$ cat src/rtl/poly_voice_alloc_pkg.sv
// rtl/poly_voice_alloc_pkg.sv - shared types, limits and popcount helper for the voice allocator
package poly_voice_alloc_pkg;

    localparam int MAX_VOICES = 16;
    localparam int POP_BW     = $clog2(MAX_VOICES + 1);

    typedef enum logic [2:0] {
        EV_NONE,
        EV_ALLOC,
        EV_RETRIG,
        EV_STEAL,
        EV_DROP,
        EV_OFF
    } voice_ev_e;

    function automatic logic [POP_BW-1:0] bitcount(input logic [MAX_VOICES-1:0] vec);
        logic [POP_BW-1:0] cnt;
        cnt = '0;
        for (int i = 0; i < MAX_VOICES; i++) begin
            cnt = cnt + POP_BW'(vec[i]);
        end
        return cnt;
    endfunction

endpackage

$ cat src/rtl/poly_voice_alloc_prio_enc.sv
// rtl/poly_voice_alloc_prio_enc.sv - combinational lowest-set-bit finder (found flag + index)
module poly_voice_alloc_prio_enc
    import poly_voice_alloc_pkg::*;
#(
    parameter int W = 8,
    localparam int IDX_BW = $clog2(W)
) (
    input  logic [W-1:0]      i_req,
    output logic              o_found,
    output logic [IDX_BW-1:0] o_idx
);

    // Scanning downward lets the lowest set bit overwrite any higher one.
    always_comb begin
        o_found = 1'b0;
        o_idx   = '0;
        for (int i = W - 1; i >= 0; i--) begin
            if (i_req[i]) begin
                o_found = 1'b1;
                o_idx   = IDX_BW'(i);
            end
        end
    end

endmodule

$ cat src/rtl/poly_voice_alloc.sv
// rtl/poly_voice_alloc.sv - dynamic polyphonic voice allocator with age ranks
// Optional feature: VOICE_STEAL_EN (steal the oldest voice instead of dropping when all are busy).
module poly_voice_alloc
    import poly_voice_alloc_pkg::*;
#(
    parameter int VOICES  = 8,
    parameter int NOTE_BW = 7,
    localparam int CNT_BW  = $clog2(VOICES + 1),
    localparam int RANK_BW = $clog2(VOICES)
) (
    input  logic                      clk_i,
    input  logic                      rst_i,
    input  logic [NOTE_BW-1:0]        note_i,
    input  logic                      noteOnStrb_i,
    input  logic                      noteOffStrb_i,
    output logic [VOICES*NOTE_BW-1:0] voiceNote_o,
    output logic [VOICES-1:0]         voiceGate_o,
    output logic [VOICES-1:0]         voiceTrig_o,
    output logic [CNT_BW-1:0]         activeCnt_o,
    output logic                      dropStrb_o
);

    logic [NOTE_BW-1:0] r_note [VOICES];
    logic [RANK_BW-1:0] r_rank [VOICES];
    logic [VOICES-1:0]  r_gate;
    logic [VOICES-1:0]  r_trig;
    logic [CNT_BW-1:0]  r_cnt;
    logic               r_drop;

    logic               w_free_found;
    logic [RANK_BW-1:0] w_free_idx;
    logic               w_hit;
    logic [RANK_BW-1:0] w_hit_idx;
    logic [VOICES-1:0]  w_off_mask;
    voice_ev_e          w_ev;
    logic [RANK_BW-1:0] w_idx;
    logic               w_start;
    logic [VOICES-1:0]  w_gate_nxt;
    logic [CNT_BW-1:0]  w_cnt_nxt;

    poly_voice_alloc_prio_enc #(.W(VOICES)) u_prio_enc (
        .i_req   (~r_gate),
        .o_found (w_free_found),
        .o_idx   (w_free_idx)
    );

    // Retrigger lookup only considers sounding voices; note-off mask looks at every voice.
    always_comb begin
        w_hit      = 1'b0;
        w_hit_idx  = '0;
        w_off_mask = '0;
        for (int v = VOICES - 1; v >= 0; v--) begin
            w_off_mask[v] = (r_note[v] == note_i);
            if (r_gate[v] && (r_note[v] == note_i)) begin
                w_hit     = 1'b1;
                w_hit_idx = RANK_BW'(v);
            end
        end
    end

`ifdef VOICE_STEAL_EN
    logic [RANK_BW-1:0] w_old_idx;

    always_comb begin
        w_old_idx = '0;
        for (int v = 0; v < VOICES; v++) begin
            if (r_rank[v] == RANK_BW'(VOICES - 1)) begin
                w_old_idx = RANK_BW'(v);
            end
        end
    end
`endif

    // Note-on takes precedence over a simultaneous note-off.
    always_comb begin
        w_ev  = EV_NONE;
        w_idx = '0;
        if (noteOnStrb_i) begin
            if (w_hit) begin
                w_ev  = EV_RETRIG;
                w_idx = w_hit_idx;
            end else if (w_free_found) begin
                w_ev  = EV_ALLOC;
                w_idx = w_free_idx;
            end else begin
`ifdef VOICE_STEAL_EN
                w_ev  = EV_STEAL;
                w_idx = w_old_idx;
`else
                w_ev  = EV_DROP;
`endif
            end
        end else if (noteOffStrb_i) begin
            w_ev = EV_OFF;
        end
    end

    always_comb begin
        w_start    = (w_ev == EV_ALLOC) || (w_ev == EV_RETRIG) || (w_ev == EV_STEAL);
        w_gate_nxt = r_gate;
        if (w_start) begin
            w_gate_nxt[w_idx] = 1'b1;
        end else if (w_ev == EV_OFF) begin
            w_gate_nxt = r_gate & ~w_off_mask;
        end
        w_cnt_nxt = CNT_BW'(bitcount(MAX_VOICES'(w_gate_nxt)));
    end

    always_ff @(posedge clk_i) begin
        if (rst_i) begin
            for (int v = 0; v < VOICES; v++) begin
                r_note[v] <= '0;
                r_rank[v] <= RANK_BW'(v);
            end
            r_gate <= '0;
            r_trig <= '0;
            r_cnt  <= '0;
            r_drop <= 1'b0;
        end else begin
            r_gate <= w_gate_nxt;
            r_cnt  <= w_cnt_nxt;
            r_trig <= '0;
            r_drop <= (w_ev == EV_DROP);
            if (w_start) begin
                r_trig[w_idx] <= 1'b1;
                r_note[w_idx] <= note_i;
                // Everything younger than the started voice ages by one; it becomes newest.
                for (int v = 0; v < VOICES; v++) begin
                    if (r_rank[v] < r_rank[w_idx]) begin
                        r_rank[v] <= r_rank[v] + RANK_BW'(1);
                    end
                end
                r_rank[w_idx] <= '0;
            end
        end
    end

    for (genvar g = 0; g < VOICES; g++) begin : g_note_out
        assign voiceNote_o[g*NOTE_BW +: NOTE_BW] = r_note[g];
    end

    assign voiceGate_o = r_gate;
    assign voiceTrig_o = r_trig;
    assign activeCnt_o = r_cnt;
    assign dropStrb_o  = r_drop;

endmodule

$ cat config.mk
export PLATFORM = asap7
export DESIGN_NAME = poly_voice_alloc
export DESIGN_NICKNAME = d
export VERILOG_FILES = /design/src/rtl/poly_voice_alloc_pkg.sv /design/src/rtl/poly_voice_alloc_prio_enc.sv /design/src/rtl/poly_voice_alloc.sv
export SDC_FILE = /design/constraint.sdc
export NUM_CORES = 1
export LEC_CHECK = 0
export ABC_AREA = 1
export BUFFER_PORTS_ARGS = -buffer_cell BUFx2_ASAP7_75t_R
export CAP_MARGIN = 30
export CORE_MARGIN = 1.5
export CORE_UTILIZATION = 45
export CORNER = WC
export CTS_CLUSTER_DIAMETER = 10
export DETAILED_ROUTE_END_ITERATION = 7
export GPL_TIMING_DRIVEN = 1
export PLACE_DENSITY = 0.72
export SETUP_SLACK_MARGIN = 30.0
export SLEW_MARGIN = 10
export SYNTH_ARGS = -nofsm -noshare
export SYNTH_HDL_FRONTEND = slang
export SYNTH_SLANG_ARGS = --single-unit
$ cat constraint.sdc
# times in ps, capacitances in fF
create_clock -name clk_i -period 2000 [get_ports clk_i]
set_input_delay 300 -clock clk_i [delete_from_list [all_inputs] [get_ports clk_i]]
set_output_delay 300 -clock clk_i [all_outputs]
set_load 5 [all_outputs]
==> results.sh, run 1 <==
export IMPL_rows=44
export IMPL_critPathLaunchType="primary input"
export IMPL_drtPass1Iterations=3
export IMPL_slew_viol_final=0
export IMPL_outcome="complete, no violations"
export IMPL_fin_nets=563
export IMPL_combPwrFrac_pct=18.0
export IMPL_fp_dieW_um=15.1
export IMPL_area_growth_pct=11.2
export IMPL_crit_buf_inv=5
export IMPL_synthFlopType="DFFHQNx1"
export IMPL_ctsRootBufferMaster="BUFx4"
export IMPL_max_cap_violations=0
export IMPL_drive_above_1_share_pct=40.5
export IMPL_leakage_nw=946
export IMPL_grt_overflow=0
export IMPL_pwr_share_seq_pct=52.1
export IMPL_utilization_pct=51.0
export IMPL_clock_fmax_mhz=847
export IMPL_finClkSkew_ps=7.16
export IMPL_viasPerCell=6.47
export IMPL_ys_ff_latch=77
export IMPL_yosys_warnings=1
export IMPL_netlist_instances=473
export IMPL_totalWireLength_um=1310
export IMPL_start_util_pct=45.9
export IMPL_ir_worst_vdd_mv=0.283
export IMPL_finalPower_mw=0.0719
export IMPL_hold_viol_final=0
export IMPL_cp_data_required_time_ps=2069
export IMPL_drt_iter0_drc=87
export IMPL_slew_headroom_pct=49.8
export IMPL_async_flop_share_pct=0
export IMPL_crit_family="simple AND/OR/NAND/NOR gates"
export IMPL_gp_congestion=0.584
export IMPL_pin_count=88
export IMPL_finalCritPeriodShare_pct=59.0
export IMPL_vias=4146
export IMPL_clk_latency_ps=95
export IMPL_p_switching_mw=0.0202
export IMPL_end_kind="register"
export IMPL_cts_max_level=3
export IMPL_grt_pass1_vias=3897
export IMPL_cts_hold_buf=0
export IMPL_seq_area_frac_synth_pct=34.4
export IMPL_intPower_mw=0.0507
export IMPL_grt_pass1_wl_um=2050
export IMPL_grt_max_degree=20
export IMPL_ant_nets=0
export IMPL_cts_resized=0
export IMPL_cts_tree="built"
export IMPL_setup_viol=0
export IMPL_syn_cell_area_um2=65.4
export IMPL_postCtsSetupRepairBufs=0
export IMPL_n_antenna_cell=0
export IMPL_hpwl_um=1050
export IMPL_cts_buffer_depth=2
export IMPL_cp_max_fo=14
export IMPL_clkSinkCount=77
export IMPL_swShare_pct=28.1
export IMPL_rsz0062_at_grt="false"
export IMPL_power_density_nw_per_um2=989
export IMPL_cp_slowest_stage_delay_ps=88
export IMPL_clk_pin_slew_worst_paths_ps=36
export IMPL_wl_per_cell_um=2.05
export IMPL_tns_ps=0
export IMPL_worstPathArrival_ps=1249
export IMPL_pwr_share_clk_pct=30.0
export IMPL_numCtsBuffers=9
export IMPL_crit_type="primary input to register"
export IMPL_drcViolationCount=0
export IMPL_final_common_cell="INVx1"
export IMPL_grt_usage_pct=7.16
export IMPL_core_area_um2=142
export IMPL_synth_distinct_cells=39
export IMPL_tightest_slew_ps=161
export IMPL_hp_class="register to register"
export IMPL_finalWorstPathRequiredPeriod_ps=1180
export IMPL_fill_cells=710
export IMPL_cp_common_cell="NAND2x2"
export IMPL_slowest_stage="FAx1"
export IMPL_syn_avg_cell_area_um2=0.138
export IMPL_synth_net_count=487
export IMPL_die_area_um2=227
export IMPL_final_cell_mix="INVx1, BUFx2, DFFHQNx1"
export IMPL_fp_dieH_um=15.1
export IMPL_numPortBuffers=87
sequential cells by signal, indices dropped and copies added, names as in the netlist:
signal and count:
dropStrb_o 1, activeCnt_o 4, r_note 56, voiceTrig_o 8, voiceGate_o 8
path summary, 6_finish.rpt:
| path | start | end | slack [ps] | cells past startpoint |
|---|---|---|---|---|
| setup / recovery | note_i[3] | activeCnt_o[2] | 820 | 25 |
| hold / removal | r_note[0][0] | r_note[0][0] | 85 | 1 |
| setup reg to reg | r_note[4][1] | activeCnt_o[2] | 1008 | 24 |
| hold reg to reg | r_note[0][0] | r_note[0][0] | 85 | 1 |
cells in the mapped netlist (6+ instances only):
cell type	count	area share [%]
NAND3x1	10	2.5
AO22x1	7	1.4
XOR2x2	33	8.1
NAND2x2	19	4.2
NOR2x1	19	2.5
BUFx2	12	1.3
AO21x1	9	1.2
OAI21x1	14	2.5
AO22x2	14	3.1
AO32x1	7	1.2
OAI22x1	23	5.1
AND3x1	10	1.3
XNOR2x2	15	3.7
AND2x2	15	2.0
NAND2x1	22	2.9
DFFHQNx1	77	34
NOR3x1	6	1.5
XNOR2x1	7	1.9
AND2x4	8	1.8
INVx1	101	6.8
BUFx12f	7	2.8
power groups by stage:
stage	clock network (mW)	logic, mW	registers, mW
finish	0.0215	0.0129	0.0374
CTS	0.0217	0.0130	0.0374
global placement	0	0.0129	0.0389
global route	0.0228	0.0135	0.0374
floorplan	0	0.0116	0.0388
detailed placement	0	0.0130	0.0389
area by class of cell:
type	instances	area, µm²	area share, %
Tap cell	88	2.57	3.53
Clock buffer	12	1.27	1.75
Inverter	106	4.75	6.54
Sequential cell	77	22.5	30.9
Multi-Input combinational cell	267	35.0	48.1
Clock inverter	3	0.248	0.341
Timing Repair Buffer	88	6.42	8.83
routing by layer:
layer	routed length, µm	GRT usage (%)	share of wire (%)
M5	41	1.98	3.1
M6	0	0	0
M4	118	2.89	9.0
M3	619	13.9	47
M2	535	16.1	41
M7	0	0	0
stage by stage:
stage | hold WS [ps] | setup WS [ps] | area [µm²] | instances
after floorplan | 81.2 | 843 | 65.4 | 473
after global placement | 84.5 | 743 | 71.2 | 626
after detailed placement | 85.5 | 721 | 71.2 | 626
after CTS | 85.5 | 822 | 72.7 | 641
after global routing | 89.1 | 775 | 72.7 | 641
final | 85.1 | 820 | 72.7 | 641
logic make-up after synthesis:
group                    count (synthesis)  synth area share [%]
XOR/XNOR                                59                  14.7
buffers and inverters                  129                  12.1
AO/OA/AOI/OAI                           83                  16.1
flip-flops                              77                  34.4
AND/OR/NAND/NOR                        122                  21.7
adder cells (fa/ha/maj)                  3                 0.937
No activity file was read; power rests on OpenSTA's default activity.
==> inputs of run 2 (changes only) <==
Clock period 2000 ps to 1103 ps, I/O delays scaled along.
==> run 2 against run 1 <==
Compared with the run above:
- first-iteration DRC count shrank 18%
- final cell count up 0.94%
- critical endpoint unchanged
- highest routed layer unchanged
- die area is the same
- combinational power is 78% higher
- count of clock-buffer cells in the layout up 2
==> results.sh, run 2 (synthesis results as in run 1) <==
export IMPL_outcome="complete, no violations"
export IMPL_drt_iter0_drc=71
export IMPL_clk_pin_slew_worst_paths_ps=37
export IMPL_area_growth_pct=12.0
export IMPL_hold_viol_final=0
export IMPL_numCtsBuffers=9
export IMPL_grt_usage_pct=7.23
export IMPL_cts_buffer_depth=2
export IMPL_setup_viol=0
export IMPL_fp_dieH_um=15.1
export IMPL_ctsRootBufferMaster="BUFx4"
export IMPL_numPortBuffers=87
export IMPL_drtPass1Iterations=5
export IMPL_n_antenna_cell=0
export IMPL_max_cap_violations=0
export IMPL_wl_per_cell_um=2.02
export IMPL_clock_fmax_mhz=993
export IMPL_fin_nets=568
export IMPL_cts_resized=0
export IMPL_cp_data_required_time_ps=1171
export IMPL_placed_cell_area_um2=71.5
export IMPL_start_util_pct=45.9
export IMPL_core_area_um2=142
export IMPL_fp_dieW_um=15.1
export IMPL_rows=44
export IMPL_totalWireLength_um=1310
export IMPL_grt_max_degree=15
export IMPL_tns_ps=0
export IMPL_ir_worst_vdd_mv=0.570
export IMPL_grt_pass1_vias=4087
export IMPL_fin_area_um2=73.2
export IMPL_die_area_um2=227
export IMPL_clkSinkCount=77
export IMPL_vias=4126
export IMPL_slew_viol_final=0
export IMPL_viasPerCell=6.38
export IMPL_slew_headroom_pct=52.5
export IMPL_leakage_nw=956
export IMPL_clk_latency_ps=95
export IMPL_final_cell_mix="INVx1, BUFx2, DFFHQNx1"
export IMPL_crit_type="primary input to register"
export IMPL_hp_class="register to register"
export IMPL_critPathLaunchType="primary input"
export IMPL_tightest_slew_ps=152
export IMPL_grt_pass1_wl_um=2100
export IMPL_drive_above_1_share_pct=41.1
export IMPL_cts_tree="built"
export IMPL_fill_cells=710
export IMPL_cts_hold_buf=0
export IMPL_utilization_pct=51.4
export IMPL_cts_max_level=3
export IMPL_drcViolationCount=0
export IMPL_finalWorstPathRequiredPeriod_ps=1007
export IMPL_postCtsSetupRepairBufs=0
export IMPL_final_common_cell="INVx1"
export IMPL_finClkSkew_ps=7.25
export IMPL_cp_max_fo=14
export IMPL_finalCritPeriodShare_pct=91.3
export IMPL_largest_reg_flops=56
export IMPL_power_density_nw_per_um2=1810
export IMPL_worstPathArrival_ps=1075
export IMPL_grt_overflow=0
export IMPL_pin_count=88
export IMPL_regMostFlops="r_note"
export IMPL_ant_nets=0
export IMPL_hpwl_um=1050
export IMPL_end_kind="register"
export IMPL_holdWs_ps=85.4
export IMPL_gp_congestion=0.593
export IMPL_rsz0062_at_grt="false"
-- run 2: final timing paths --
kind                    endpoint  slack (ps)    startpoint  cells after the start
setup / recovery  activeCnt_o[2]          96     note_i[2]                     24
hold / removal      r_note[0][1]          85  r_note[0][1]                      1
setup reg to reg  activeCnt_o[2]         142  r_note[3][4]                     23
hold reg to reg     r_note[0][1]          85  r_note[0][1]                      1
-- run 2: power breakdown --
| group | internal (mW) | leakage [nW] | total, mW | switching [mW] |
|---|---|---|---|---|
| registers | 0.0665 | 196 | 0.0677 | 0.00103 |
| clock network | 0.0191 | 27.6 | 0.0417 | 0.0226 |
| logic | 0.00881 | 732 | 0.0230 | 0.0135 |
-- run 2: area by class of cell --
cell class	count	area, µm²	area share, %
sequential	77	22.5	30.7
clock inverter	2	0.175	0.239
multi-input combinational	267	35.0	47.8
tap	88	2.57	3.51
clock buffer	14	1.50	2.05
timing repair buffer	93	6.78	9.26
inverter	106	4.75	6.49
-- run 2: worst max-delay path, stage by stage --
cell,delay (ps)
BUFx2,63
XOR2x2,68
NAND2x1,15
NOR2x1,27
NAND3x1,33
NAND2x2,32
INVx1,21
OAI21x1,15
NAND2x1,26
NAND2x1,35
AO21x1,48
NOR2x2,29
NAND2x2,27
OAI21x1,33
FAx1,91
INVx1,28
FAx1,72
INVx1,27
FAx1,34
INVx1,30
XOR2x2,61
NAND3x1,21
XOR2x2,47
AOI21x1,17
-- run 2: stage by stage --
step	setup slack [ps]	std cells	total power, mW
3_5_place_dp	2.93	631	0.0936
3_3_place_gp	19.1	631	0.0934
5_1_grt	60.5	647	0.136
4_1_cts	102	647	0.133
2_1_floorplan	80.7	473	0.0907
6_report	95.6	647	0.132
-- run 2: layer usage --
metal / vias to the layer above / wire [µm] / global-route usage, % / share of wire (%)
M7: - / 0 / 0 / 0
M6: 0 / 0 / 0 / 0
M5: 0 / 45 / 2.16 / 3.4
M4: 56 / 117 / 2.65 / 8.9
M3: 227 / 618 / 14.2 / 47
M2: 2231 / 527 / 16.2 / 40
M1: 1612 / - / - / -
==> inputs of run 3 (changes only) <==
Settings changed: RECOVER_POWER set to 50.
==> run 3 against run 2 <==
Compared with the run above:
- hold slack unchanged
- non-clock buffer count unchanged
- core utilization barely moved
- highest routed layer unchanged
- global-route usage stayed put
- register-to-register slack is essentially flat
==> results.sh, run 3 (synthesis results as in run 1) <==
export IMPL_outcome="complete, no violations"
export IMPL_ant_nets=0
export IMPL_regMostFlops="r_note"
export IMPL_fin_area_um2=73.2
export IMPL_cp_slowest_stage_delay_ps=91
export IMPL_grt_use_m2_pct=16.2
export IMPL_tightest_slew_ps=152
export IMPL_cp_max_fo=14
export IMPL_worstReg2RegStart="r_note[3][4]"
export IMPL_final_common_cell="INVx1"
export IMPL_setup_viol=0
export IMPL_tns_ps=0
export IMPL_worstPathArrival_ps=1075
export IMPL_numCtsBuffers=9
export IMPL_crit_type="primary input to register"
export IMPL_finalWorstPathRequiredPeriod_ps=1007
export IMPL_fp_dieW_um=15.1
export IMPL_clk_pin_slew_worst_paths_ps=37
export IMPL_slew_headroom_pct=52.5
export IMPL_cts_buffer_depth=2
export IMPL_whs_path_depth=1
export IMPL_drtPass1Iterations=5
export IMPL_busiest_layer="M2"
export IMPL_vias=4126
export IMPL_numPortBuffers=87
export IMPL_finalCritPeriodShare_pct=91.3
export IMPL_gp_congestion=0.593
export IMPL_rows=44
export IMPL_rsz0062_at_grt="false"
export IMPL_hold_end="r_note[0][1]"
export IMPL_leakage_nw=955
export IMPL_pin_count=88
export IMPL_n_antenna_cell=0
export IMPL_largest_reg_flops=56
export IMPL_crit_chain="BUFx2 > XOR2x2 > NAND2x1 > NOR2x1 > NAND3x1 > NAND2x2 > INVx1 > OAI21x1 > NAND2x1 > NAND2x1 > AO21x1 > NOR2x2 > NAND2x2 > OAI21x1 > FAx1 > INVx1 > FAx1 > INVx1 > FAx1 > INVx1 > XOR2x2 > NAND3x1 > XOR2x2 > AOI21x1"
export IMPL_slowest_stage="FAx1"
export IMPL_cts_hold_buf=0
export IMPL_grt_usage_pct=7.23
export IMPL_use_m4_pct=2.65
export IMPL_grt_pass1_wl_um=2100
export IMPL_clkSinkCount=77
export IMPL_grt_pass1_vias=4087
export IMPL_start_util_pct=45.9
export IMPL_drt_iter0_drc=71
export IMPL_hp_class="register to register"
export IMPL_fin_nets=568
export IMPL_cts_max_level=3
export IMPL_r2r_setup_slack_ps=142
export IMPL_core_area_um2=142
export IMPL_worst_r2r_endpoint="activeCnt_o[2]"
export IMPL_min_from="r_note[0][1]"
export IMPL_postCtsSetupRepairBufs=0
export IMPL_totalWireLength_um=1310
export IMPL_die_area_um2=227
export IMPL_finClkSkew_ps=7.25
export IMPL_grt_max_degree=15
export IMPL_end_kind="register"
export IMPL_viasPerCell=6.38
export IMPL_area_growth_pct=12.0
export IMPL_slew_viol_final=0
export IMPL_cp_data_required_time_ps=1171
export IMPL_hpwl_um=1050
export IMPL_power_density_nw_per_um2=1810
export IMPL_reg2reg_depth=23
export IMPL_placed_cell_area_um2=71.5
export IMPL_ctsRootBufferMaster="BUFx4"
export IMPL_fp_dieH_um=15.1
export IMPL_critPathLaunchType="primary input"
export IMPL_grt_overflow=0
export IMPL_gr_usage_m3_pct=14.2
export IMPL_final_cell_mix="INVx1, BUFx2, DFFHQNx1"
export IMPL_cp_common_cell="INVx1"
export IMPL_cts_resized=0
export IMPL_clk_latency_ps=95
export IMPL_wl_per_cell_um=2.02
export IMPL_max_cap_violations=0
export IMPL_cts_tree="built"
export IMPL_drcViolationCount=0
export IMPL_ir_worst_vdd_mv=0.570
export IMPL_hold_viol_final=0
export IMPL_clock_fmax_mhz=993
export IMPL_drive_above_1_share_pct=40.8
==> run 3: cell count changes in the layout (fill, tap and decap cells not counted) <==
cell	previous run	this run
INVx1	101	103
INVx2	4	2
==> run 3: how the worst max path moves through the flow <==
| stage | slack, ps | end | start | cells past startpoint |
|---|---|---|---|---|
| finish | 96 | activeCnt_o[2] | note_i[2] | 24 |
| CTS | 102 | activeCnt_o[2] | note_i[2] | 24 |
| global route | 61 | activeCnt_o[2] | note_i[2] | 24 |
| floorplan | 81 | activeCnt_o[2] | note_i[1] | 25 |
| global placement | 19 | activeCnt_o[2] | note_i[1] | 23 |
| detailed placement | 3 | activeCnt_o[2] | note_i[2] | 24 |
==> run 3: area by class of cell <==
cell class	count	area, µm²
fillers	711	69.2
repair buffers	93	6.78
flip-flops and latches	77	22.5
clock inverters	2	0.175
well taps	88	2.57
inverters	106	4.72
clock buffers	14	1.50
multi-input cells	267	35.0
==> run 3: where the power goes <==
group,leakage [nW],switching [mW],internal (mW)
Sequential,196,0.00101,0.0665
Combinational,731,0.0135,0.00880
Clock,27.6,0.0226,0.0191
Total,955,0.0371,0.0944
==> run 3: through the flow <==
step                      setup WS [ps]  utilization [%]  total power [mW]  instances  hold WS (ps)
after floorplan                    80.7                -            0.0907        473          81.2
after global placement             19.1             50.2            0.0934        631          85.3
after detailed placement           2.93             50.2            0.0936        631          86.1
after CTS                           102             51.4             0.133        647          86.2
after global routing               60.9             51.4             0.136        647          89.8
final                              96.0             51.4             0.132        647          85.4
==> run 3: critical path, delay by kind of cell <==
kind	cells	cell delay [ps]
xor gates and xnor gates	3	177
and+or+nand+nor	9	245
adders and majority gates	3	197
buffers and inverters	5	170
AOI/OAI and AO/OA	4	113
==> run 3: routing by layer <==
metal	wire, µm	up-vias
M1	-	1612
M4	117	56
M7	0	-
M6	0	0
M5	45	0
M3	618	227
M2	527	2231
